[config.mk]
export PLATFORM = ihp-sg13g2
export DESIGN_NAME = join3_voter
export DESIGN_NICKNAME = d
export VERILOG_FILES = /design/src/rtl/join3_pkg.sv /design/src/rtl/join3_hold.sv /design/src/rtl/join3_voter.sv
export SDC_FILE = /design/constraint.sdc
export NUM_CORES = 1
export LEC_CHECK = 0
export BUFFER_PORTS_ARGS = -buffer_cell sg13g2_buf_2
export CAP_MARGIN = 20
export CELL_PAD_IN_SITES_DETAIL_PLACEMENT = 0
export CELL_PAD_IN_SITES_GLOBAL_PLACEMENT = 1
export CORE_UTILIZATION = 44
export CTS_CLUSTER_SIZE = 8
export DETAILED_ROUTE_END_ITERATION = 12
export PLACE_DENSITY_LB_ADDON = 0.15
export SKIP_CTS_REPAIR_TIMING = 1
export SKIP_LAST_GASP = 1
export SLEW_MARGIN = 20
export SYNTH_ARGS = -nofsm -noshare
export SYNTH_HDL_FRONTEND = slang
export SYNTH_HIERARCHICAL = 1
export SYNTH_SLANG_ARGS = --single-unit
export TNS_END_PERCENT = 100
[constraint.sdc]
create_clock -name clk -period 1.6 [get_ports clk]
set_input_delay 0.16 -clock clk [delete_from_list [all_inputs] [get_ports clk]]
set_output_delay 0.16 -clock clk [all_outputs]
set_load 0.1 [all_outputs]
[src/rtl/join3_pkg.sv]
// Shared types and helpers for the three-lane join/majority voter.
// maj3 is written at the widest supported lane width; callers size-cast in and out.
package join3_pkg;

    typedef enum logic {
        COLLECT = 1'b0,
        EMIT    = 1'b1
    } state_t;

    localparam int MAJ_MAX_W = 64;

    function automatic logic [MAJ_MAX_W-1:0] maj3(
        input logic [MAJ_MAX_W-1:0] a,
        input logic [MAJ_MAX_W-1:0] b,
        input logic [MAJ_MAX_W-1:0] c
    );
        return (a & b) | (a & c) | (b & c);
    endfunction

endpackage

[src/rtl/join3_hold.sv]
// One-entry valid/ready hold register for a single voter lane.
// Ready is low while full, so a token is never accepted on the edge that clears it.
module join3_hold #(
    parameter int WIDTH = 8
) (
    input  logic             clk,
    input  logic             reset,
    input  logic             i_valid,
    output logic             o_ready,
    input  logic [WIDTH-1:0] i_data,
    input  logic             i_clear,
    output logic [WIDTH-1:0] o_data,
    output logic             o_full
);

    logic             r_full;
    logic [WIDTH-1:0] r_data;
    logic             w_take;

    assign o_ready = !r_full && !reset;
    assign w_take  = i_valid && o_ready;
    assign o_full  = r_full;
    assign o_data  = r_data;

    always_ff @(posedge clk) begin
        if (reset) begin
            r_full <= 1'b0;
        end else if (w_take) begin
            r_full <= 1'b1;
        end else if (i_clear) begin
            r_full <= 1'b0;
        end
    end

    always_ff @(posedge clk) begin
        if (w_take) begin
            r_data <= i_data;
        end
    end

endmodule

[src/rtl/join3_voter.sv]
// Joins three forked copies of a token and emits their bitwise majority,
// flagging and counting (saturating) any disagreement between the copies.
module join3_voter
    import join3_pkg::*;
#(
    parameter int WIDTH = 8,
    parameter int CNT_W = 16
) (
    input  logic             clk,
    input  logic             reset,
    input  logic             in0_valid,
    input  logic             in1_valid,
    input  logic             in2_valid,
    output logic             in0_ready,
    output logic             in1_ready,
    output logic             in2_ready,
    input  logic [WIDTH-1:0] in0_data,
    input  logic [WIDTH-1:0] in1_data,
    input  logic [WIDTH-1:0] in2_data,
    output logic             out_valid,
    input  logic             out_ready,
    output logic [WIDTH-1:0] out_data,
    output logic             out_mismatch,
    output logic [CNT_W-1:0] err_count
);

    localparam logic [CNT_W-1:0] CNT_MAX = '1;

    logic [WIDTH-1:0] w_h0, w_h1, w_h2;
    logic             w_full0, w_full1, w_full2;
    logic             w_all_full;
    logic             w_load;
    logic [WIDTH-1:0] w_maj;
    logic             w_mismatch;

    state_t           r_state;
    logic             r_out_valid;
    logic [WIDTH-1:0] r_out_data;
    logic             r_out_mismatch;
    logic [CNT_W-1:0] r_err_count;

    join3_hold #(.WIDTH(WIDTH)) u_hold0 (
        .clk(clk), .reset(reset), .i_valid(in0_valid), .o_ready(in0_ready),
        .i_data(in0_data), .i_clear(w_load), .o_data(w_h0), .o_full(w_full0)
    );

    join3_hold #(.WIDTH(WIDTH)) u_hold1 (
        .clk(clk), .reset(reset), .i_valid(in1_valid), .o_ready(in1_ready),
        .i_data(in1_data), .i_clear(w_load), .o_data(w_h1), .o_full(w_full1)
    );

    join3_hold #(.WIDTH(WIDTH)) u_hold2 (
        .clk(clk), .reset(reset), .i_valid(in2_valid), .o_ready(in2_ready),
        .i_data(in2_data), .i_clear(w_load), .o_data(w_h2), .o_full(w_full2)
    );

    assign w_all_full = w_full0 && w_full1 && w_full2;
    // A new triple may enter the output slot when it is empty or draining this edge.
    assign w_load     = w_all_full && ((r_state == COLLECT) || out_ready);
    assign w_maj      = WIDTH'(maj3(MAJ_MAX_W'(w_h0), MAJ_MAX_W'(w_h1), MAJ_MAX_W'(w_h2)));
    assign w_mismatch = !((w_h0 == w_h1) && (w_h1 == w_h2));

    always_ff @(posedge clk) begin
        if (reset) begin
            r_state        <= COLLECT;
            r_out_valid    <= 1'b0;
            r_out_data     <= '0;
            r_out_mismatch <= 1'b0;
            r_err_count    <= '0;
        end else begin
            case (r_state)
                COLLECT: begin
                    if (w_load) begin
                        r_out_valid    <= 1'b1;
                        r_out_data     <= w_maj;
                        r_out_mismatch <= w_mismatch;
                        r_state        <= EMIT;
                    end
                end
                EMIT: begin
                    if (w_load) begin
                        r_out_data     <= w_maj;
                        r_out_mismatch <= w_mismatch;
                    end else if (out_ready) begin
                        r_out_valid    <= 1'b0;
                        r_state        <= COLLECT;
                    end
                end
                default: begin
                    r_out_valid <= 1'b0;
                    r_state     <= COLLECT;
                end
            endcase
            if (w_load && w_mismatch && (r_err_count != CNT_MAX)) begin
                r_err_count <= r_err_count + CNT_W'(1);
            end
        end
    end

    assign out_valid    = r_out_valid;
    assign out_data     = r_out_data;
    assign out_mismatch = r_out_mismatch;
    assign err_count    = r_err_count;

endmodule

[ihp-sg13g2_excerpts/config.mk]
# Some lines of ihp-sg13g2/config.mk
# The design's config.mk overrides what is set with ?=.
export DONT_USE_CELLS += \
sg13g2_lgcp_1 \
sg13g2_sighold \
sg13g2_slgcp_1 \
sg13g2_dfrbp_2
export IO_PLACER_V ?= Metal2
export IO_PLACER_H ?= Metal3
export CORE_MARGIN ?= 17.5
export PLACE_DENSITY ?= 0.65
export MIN_ROUTING_LAYER    ?= Metal2
export MAX_ROUTING_LAYER    ?= Metal5
[ihp-sg13g2_excerpts/tech.lef]
# Some lines of ihp-sg13g2/lef/sg13g2_tech.lef
LAYER Metal2
  TYPE ROUTING ;
  DIRECTION VERTICAL ;
  PITCH 0.48 ;
  WIDTH 0.20 ;
END Metal2
LAYER Metal3
  TYPE ROUTING ;
  DIRECTION HORIZONTAL ;
  PITCH 0.42 ;
  WIDTH 0.20 ;
END Metal3
LAYER Metal4
  TYPE ROUTING ;
  DIRECTION VERTICAL ;
  PITCH 0.48 ;
  WIDTH 0.20 ;
END Metal4
LAYER Metal5
  TYPE ROUTING ;
  DIRECTION HORIZONTAL ;
  PITCH 0.42 ;
  WIDTH 0.20 ;
END Metal5
# Some lines of ihp-sg13g2/lef/sg13g2_stdcell.lef
SITE CoreSite
  CLASS CORE ;
  SIZE 0.48 BY 3.78 ;
END CoreSite
[ihp-sg13g2_excerpts/setRC.tcl]
# Some lines of ihp-sg13g2/setRC.tcl
# kohm/um and pF/um, for estimates until the routed wires are extracted.
set_layer_rc -layer Metal2 -resistance 2.53519E-03 -capacitance 1.69121E-04
set_layer_rc -layer Metal3 -resistance 1.54329E-03 -capacitance 1.82832E-04
set_layer_rc -layer Metal4 -resistance 6.31424E-04 -capacitance 1.66454E-04
set_layer_rc -layer Metal5 -resistance 6.84051E-04 -capacitance 8.57431E-05
set_wire_rc -signal -resistance 2.07259E-03 -capacitance 1.73072E-04
set_wire_rc -clock -resistance 2.48603E-03 -capacitance 1.44812E-04
[ihp-sg13g2_excerpts/cells.lib]
/* Excerpt of the cell library that the flow read, with its values unchanged. Cells: for some kinds
   of gate, the type with the most total area after synthesis. It also covers part of the worst
   setup path after layout. Delay tables are given for some arcs of that path. Everything else is
   left out. */
/* ihp-sg13g2/lib/sg13g2_stdcell_typ_1p20V_25C.lib */
library (sg13g2_stdcell_typ_1p20V_25C) {
  delay_model : table_lookup;
  capacitive_load_unit (1,pf);
  leakage_power_unit : "1pW";
  time_unit : "1ns";
  voltage_unit : "1V";
  input_threshold_pct_fall : 50;
  input_threshold_pct_rise : 50;
  nom_temperature : 25;
  nom_voltage : 1.2;
  output_threshold_pct_fall : 50;
  output_threshold_pct_rise : 50;
  slew_lower_threshold_pct_fall : 20;
  slew_lower_threshold_pct_rise : 20;
  slew_upper_threshold_pct_fall : 80;
  slew_upper_threshold_pct_rise : 80;
  operating_conditions (sg13g2_stdcell_typ_1p20V_25C) {
    process : 1;
    temperature : 25;
    voltage : 1.2;
  }
  lu_table_template (TIMING_DELAY_7x7ds1) {
    variable_1 : input_net_transition;
    variable_2 : total_output_net_capacitance;
  }
  cell (sg13g2_a21oi_1) {
    area : 9.072;
    cell_leakage_power : 114.477;
    pin (Y) {
      direction : "output";
      function : "!((A1*A2)+B1)";
    }
    pin (A1) {
      direction : "input";
      capacitance : 0.00301392;
    }
    pin (A2) {
      direction : "input";
      capacitance : 0.00304949;
    }
    pin (B1) {
      direction : "input";
      capacitance : 0.00287829;
    }
  }
  cell (sg13g2_dfrbpq_1) {
    area : 48.9888;
    cell_leakage_power : 510.516;
    pin (Q) {
      direction : "output";
      function : "IQ";
    }
    pin (CLK) {
      direction : "input";
      capacitance : 0.00276968;
    }
    pin (D) {
      direction : "input";
      capacitance : 0.00141962;
    }
    pin (RESET_B) {
      direction : "input";
      capacitance : 0.00508666;
    }
    ff (IQ,IQN) {
      clear : "RESET_B'";
      clocked_on : "CLK";
      next_state : "D";
    }
  }
  cell (sg13g2_mux2_1) {
    area : 18.144;
    cell_leakage_power : 246.339;
    pin (X) {
      direction : "output";
      function : "(!S*A0)+(S*A1)";
    }
    pin (A0) {
      direction : "input";
      capacitance : 0.00278055;
    }
    pin (A1) {
      direction : "input";
      capacitance : 0.00288461;
    }
    pin (S) {
      direction : "input";
      capacitance : 0.00505031;
    }
  }
  cell (sg13g2_nand3_1) {
    area : 9.072;
    pin (Y) {
      direction : "output";
      function : "!(A*B*C)";
      timing () {
        related_pin : "C";
        timing_sense : negative_unate;
        timing_type : combinational;
        cell_fall (TIMING_DELAY_7x7ds1) {
          index_1 ("0.0186, 0.0966, 0.174, 0.3294, 0.6408, 1.263, 2.5074");
          index_2 ("0.001, 0.0234, 0.039, 0.0648, 0.108, 0.18, 0.3");
          values ( \
            "0.0571511, 0.192513, 0.285443, 0.439264, 0.696317, 1.12471, 1.839", \
            "0.0828929, 0.223763, 0.317191, 0.471129, 0.728545, 1.15743, 1.87152", \
            "0.099889, 0.250183, 0.344842, 0.499122, 0.756678, 1.18554, 1.8998", \
            "0.123249, 0.295429, 0.395541, 0.55316, 0.811579, 1.24064, 1.95658", \
            "0.153729, 0.37037, 0.482429, 0.65214, 0.919915, 1.35218, 2.06685", \
            "0.191117, 0.4857, 0.621321, 0.817591, 1.11162, 1.56554, 2.29138", \
            "0.248953, 0.650458, 0.832689, 1.07665, 1.42319, 1.93123, 2.70611" \
          );
        }
      }
    }
    pin (A) {
      direction : "input";
      capacitance : 0.00287977;
    }
    pin (B) {
      direction : "input";
      capacitance : 0.00300949;
    }
    pin (C) {
      direction : "input";
      capacitance : 0.00297917;
    }
  }
  cell (sg13g2_nor4_1) {
    area : 10.8864;
    pin (Y) {
      direction : "output";
      function : "!(A+B+C+D)";
      timing () {
        related_pin : "C";
        timing_sense : negative_unate;
        timing_type : combinational;
        cell_rise (TIMING_DELAY_7x7ds1) {
          index_1 ("0.0186, 0.0966, 0.174, 0.3294, 0.6408, 1.263, 2.5074");
          index_2 ("0.001, 0.0234, 0.039, 0.0648, 0.108, 0.18, 0.3");
          values ( \
            "0.0976314, 0.364548, 0.54786, 0.850522, 1.35733, 2.20188, 3.60953", \
            "0.121566, 0.390387, 0.574334, 0.877756, 1.38513, 2.22972, 3.63807", \
            "0.138547, 0.414868, 0.598958, 0.902999, 1.41077, 2.25563, 3.66303", \
            "0.163263, 0.464243, 0.65016, 0.954189, 1.46602, 2.3075, 3.71508", \
            "0.196513, 0.553397, 0.750414, 1.06015, 1.56927, 2.41505, 3.82401", \
            "0.248166, 0.692321, 0.918785, 1.25439, 1.78005, 2.62844, 4.03674", \
            "0.331906, 0.897811, 1.17703, 1.5711, 2.1554, 3.04668, 4.46944" \
          );
        }
      }
    }
    pin (A) {
      direction : "input";
      capacitance : 0.00298675;
    }
    pin (B) {
      direction : "input";
      capacitance : 0.003003;
    }
    pin (C) {
      direction : "input";
      capacitance : 0.00297233;
    }
    pin (D) {
      direction : "input";
      capacitance : 0.00283259;
    }
  }
}
**The excerpt's cells in the synthesized netlist**

Instances and area:

| library cell | number | total area (um^2) |
|---|---|---|
| dfrbpq_1 | 54 | 2,645.4 |
| mux2_1 | 31 | 562.5 |
| a21oi_1 | 29 | 263.1 |
| nand3_1 | 14 | 127.0 |
| nor4_1 | 3 | 32.7 |
| other types (27) | 136 | 1,275.4 |
| all cells | 267 | 4,906.0 |

**Cell delays on the worst setup path of the routed design**

Loads are pin plus wire capacitance. Wire resistance can move a delay away from a plain table lookup.

- Path kind: register to register
- Clock arrival at the launching flip-flop: 0.2346 ns

Arc by arc:

| library cell | arc | edge in and out | input wire delay (ns) | input transition (ns) | fanout | load capacitance (pF) | arc delay (ns) | arrival at the output (ns) |
|---|---|---|---|---|---|---|---|---|
| dfrbpq_1 | CLK to Q | rise to rise | 0.0000 | 0.0509 | 4 | 0.0190 | 0.2244 | 0.4591 |
| nand3_1 | C to Y | rise to fall | 0.0002 | 0.0848 | 5 | 0.0227 | 0.2147 | 0.6739 |
| or2_1 | A to X | fall to fall | 0.0002 | 0.2069 | 8 | 0.0375 | 0.2494 | 0.9236 |
| or3_1 | B to X | fall to fall | 0.0003 | 0.1281 | 3 | 0.0129 | 0.2050 | 1.1289 |
| nor4_1 | C to Y | fall to rise | 0.0002 | 0.0661 | 1 | 0.0096 | 0.2155 | 1.3446 |
| mux2_1 | S to X | rise to fall | 0.0002 | 0.2146 | 1 | 0.0024 | 0.2053 | 1.5501 |

- Data arrival time: 1.5501 ns
- Required time: 1.7197 ns
- Path slack: 0.1696 ns

==> results_dict.tcl <==
set metrics [dict create \
    whs_path_depth 2 \
    yosys.area.top_type_share_pct 53.9 \
    gp_congestion 0.490 \
    max-vdd-ir-drop_v 0.00354 \
    synth_commonest_cells "dfrbpq_1 (54), mux2_1 (31), a21oi_1 (29)" \
    root_buffer "buf_4" \
    detail-route-antenna-nets 0 \
    place.port_buffers 58 \
    via_per_inst 5.38 \
    synth_compound_area_share_pct 9.21 \
    path_clk_slew_ps 50 \
    clock_skew_ps 5.06 \
    start_util_pct 45.7 \
    synthToLayoutAreaGrowth_pct 21.0 \
    slowest_stage "or2_1" \
    p_per_area_nw_per_um2 473 \
    setup-violations-final 0 \
    ios 59 \
    grt_pass1_vias 2237 \
    cts_tree "built" \
    rsz0062_at_grt "no" \
    syn_inst 267 \
    wire_per_inst_microns 22.2 \
    coreArea_sq_um 10700 \
    first_iter_violations 110 \
    synthSimpleGateAreaFrac_pct 22.3 \
    ys_seq_area_share_pct 53.9 \
    ys_warn_count 6 \
    finalCritPeriodShare_pct 89.4 \
    dieArea_sq_um 19800 \
    ys_types 32 \
    yosys.area.top_type "dfrbpq_1" \
    wl_mm 8.63 \
    track_usage_pct 6.29 \
    crit_fanout 8 \
    maxCapViolations 0 \
    synth_area_leaders "dfrbpq_1 (54%), mux2_1 (11%), a21oi_1 (5.4%)" \
    nets 418 \
    max_freq_mhz 699 \
    dp_hpwl_mm 6.81 \
    outcome "finished clean" \
    num_rows 27 \
    numCtsBuffers 9 \
    route.detailed.drc 0 \
    path_cells "nand3_1 > or2_1 > or3_1 > nor4_1 > mux2_1" \
    synth_comb_area_leader "simple AND/OR/NAND/NOR gates" \
    vias 2088 \
    drv_fanout 0 \
    grt_pass1_wl_mm 13.9 \
    worst_slew_pin_slew_ps 318 \
    required_ps 1720 \
    cts_max_path_buffers 2 \
    period_needed_ps 1430 \
    cts_max_level 3 \
    wl_metal4_microns 44 \
    ff2ff_path_depth 5 \
    nFillCells 621 \
    antenna_cells 0 \
    instances_no_fill 388 \
    synth_ff_type "dfrbpq_1" \
    grt_max_degree 9 \
    ys_ff_latch 54 \
    synth-xor-area-share_pct 0 \
    finalMaxSlewViolations 0 \
    die_w_microns 141 \
    chipHeight_microns 141 \
    synthMuxAreaShare_pct 11.5 \
    wl_metal3_mm 3.94 \
    metal2Wirelength_mm 4.64 \
    place_inst 377 \
    dr.pass1.iters 4 \
    cts_num_sinks 54 \
    max_stage_delay_ps 250 \
    synthesis.area_sq_um 4910 \
    drive_above_1_share_pct 20.1 \
    cp-end-kind "register" \
    startpoint_type "register" \
    grt-ovfl-total 0 \
    arrival_ps 1550 \
    finalHoldViolations 0 \
    maxSlewHeadroom_pct 87.3 \
    hold_class "in -> reg" \
    synth.avg_cell_area_sq_um 18.4 \
    antenna_found_initial 0 \
    criticalPathCategory "reg -> reg" \
    tns_ps 0 \
    num_tap_cells 0 \
    clk_latency_ps 230 \
    power.leakage_uw 0.321 \
    synth_most_common_cell "dfrbpq_1" \
]
## area by class of cell
class                      count  area (sq um)  area share (%)
sequential                    54          2650            44.6
multi-input combinational    193          2110            35.6
timing repair buffer          68           601            10.1
tie                           54           392            6.60
clock buffer                   9           131            2.20
inverter                       8          45.4           0.764
clock inverter                 2          10.9           0.183
## power breakdown
part,internal (uW),switching (uW),total (uW)
registers,1970,88.4,2060
clock network,211,277,489
logic,128,130,257
## critical path, delay by kind of cell (launching register included)
kind | cells | cell delay [ps]
flip-flops | 1 | 220
AND/OR/NAND/NOR | 4 | 890
multiplexers | 1 | 210
## per-stage QoR
step                      utilization (%)  area, sq um  total power, uW  setup slack, ps  hold WS, ps
final                                55.3         5930             2800              170         70.9
after global routing                 55.3         5930             2920             4.66         44.6
after CTS                            55.3         5930             2820              193         58.9
after detailed placement             54.0         5790             2340              205          300
after global placement               54.0         5790             2330              243          299
after floorplan                         -         5270             2250             51.0          213
## logic make-up after synthesis
group / Yosys count
mux: 31
other cells: 4
flops: 54
simple gates: 113
buf+inv: 16
compound gates: 49
## metal layers
layer	part of all wire, %	track usage, %	vias to the layer above
Metal4	0.51	0.0236	0
Metal2	54	15.3	902
Metal3	46	10.4	10
Metal5	0	0	-
Metal1	-	-	1176
## placed cells by master (no fill, tap or decap)
master,synthesis,routed
a22oi_1,4,4
nand3b_1,3,3
inv_1,7,9
or2_2,1,1
buf_2,2,59
nand2_2,3,3
nor2_2,3,3
nor4_1,3,3
nor4_2,1,1
o21ai_1,16,16
nor3_2,1,1
and2_1,1,1
nor2_1,21,21
nand3_1,14,14
nand2b_1,7,7
nor2b_1,8,8
a21oi_1,29,29
tiehi,4,54
buf_4,1,9
buf_1,4,9
or4_1,1,1
and4_1,1,1
or2_1,2,2
and3_1,2,2
nand2_1,12,12
or3_1,14,14
nand4_1,7,7
nor3_1,8,8
inv_2,1,1
dfrbpq_1,54,54
mux2_1,31,31
## state kept, by name, indices dropped and copies added, names as in the netlist, 8 cells and up
name	count
u_hold0/o_data	8
u_hold1/o_data	8
u_hold2/o_data	8
err_count	16
out_data	8
## final timing paths
check | from | to | slack [ps]
setup / recovery | u_hold2/o_full | err_count[14] | 170
hold / removal | reset | u_hold0/o_full | 70
setup reg to reg | u_hold2/o_full | err_count[14] | 170
hold reg to reg | err_count[4] | err_count[4] | 310
No activity file was read; power rests on OpenSTA's default activity.
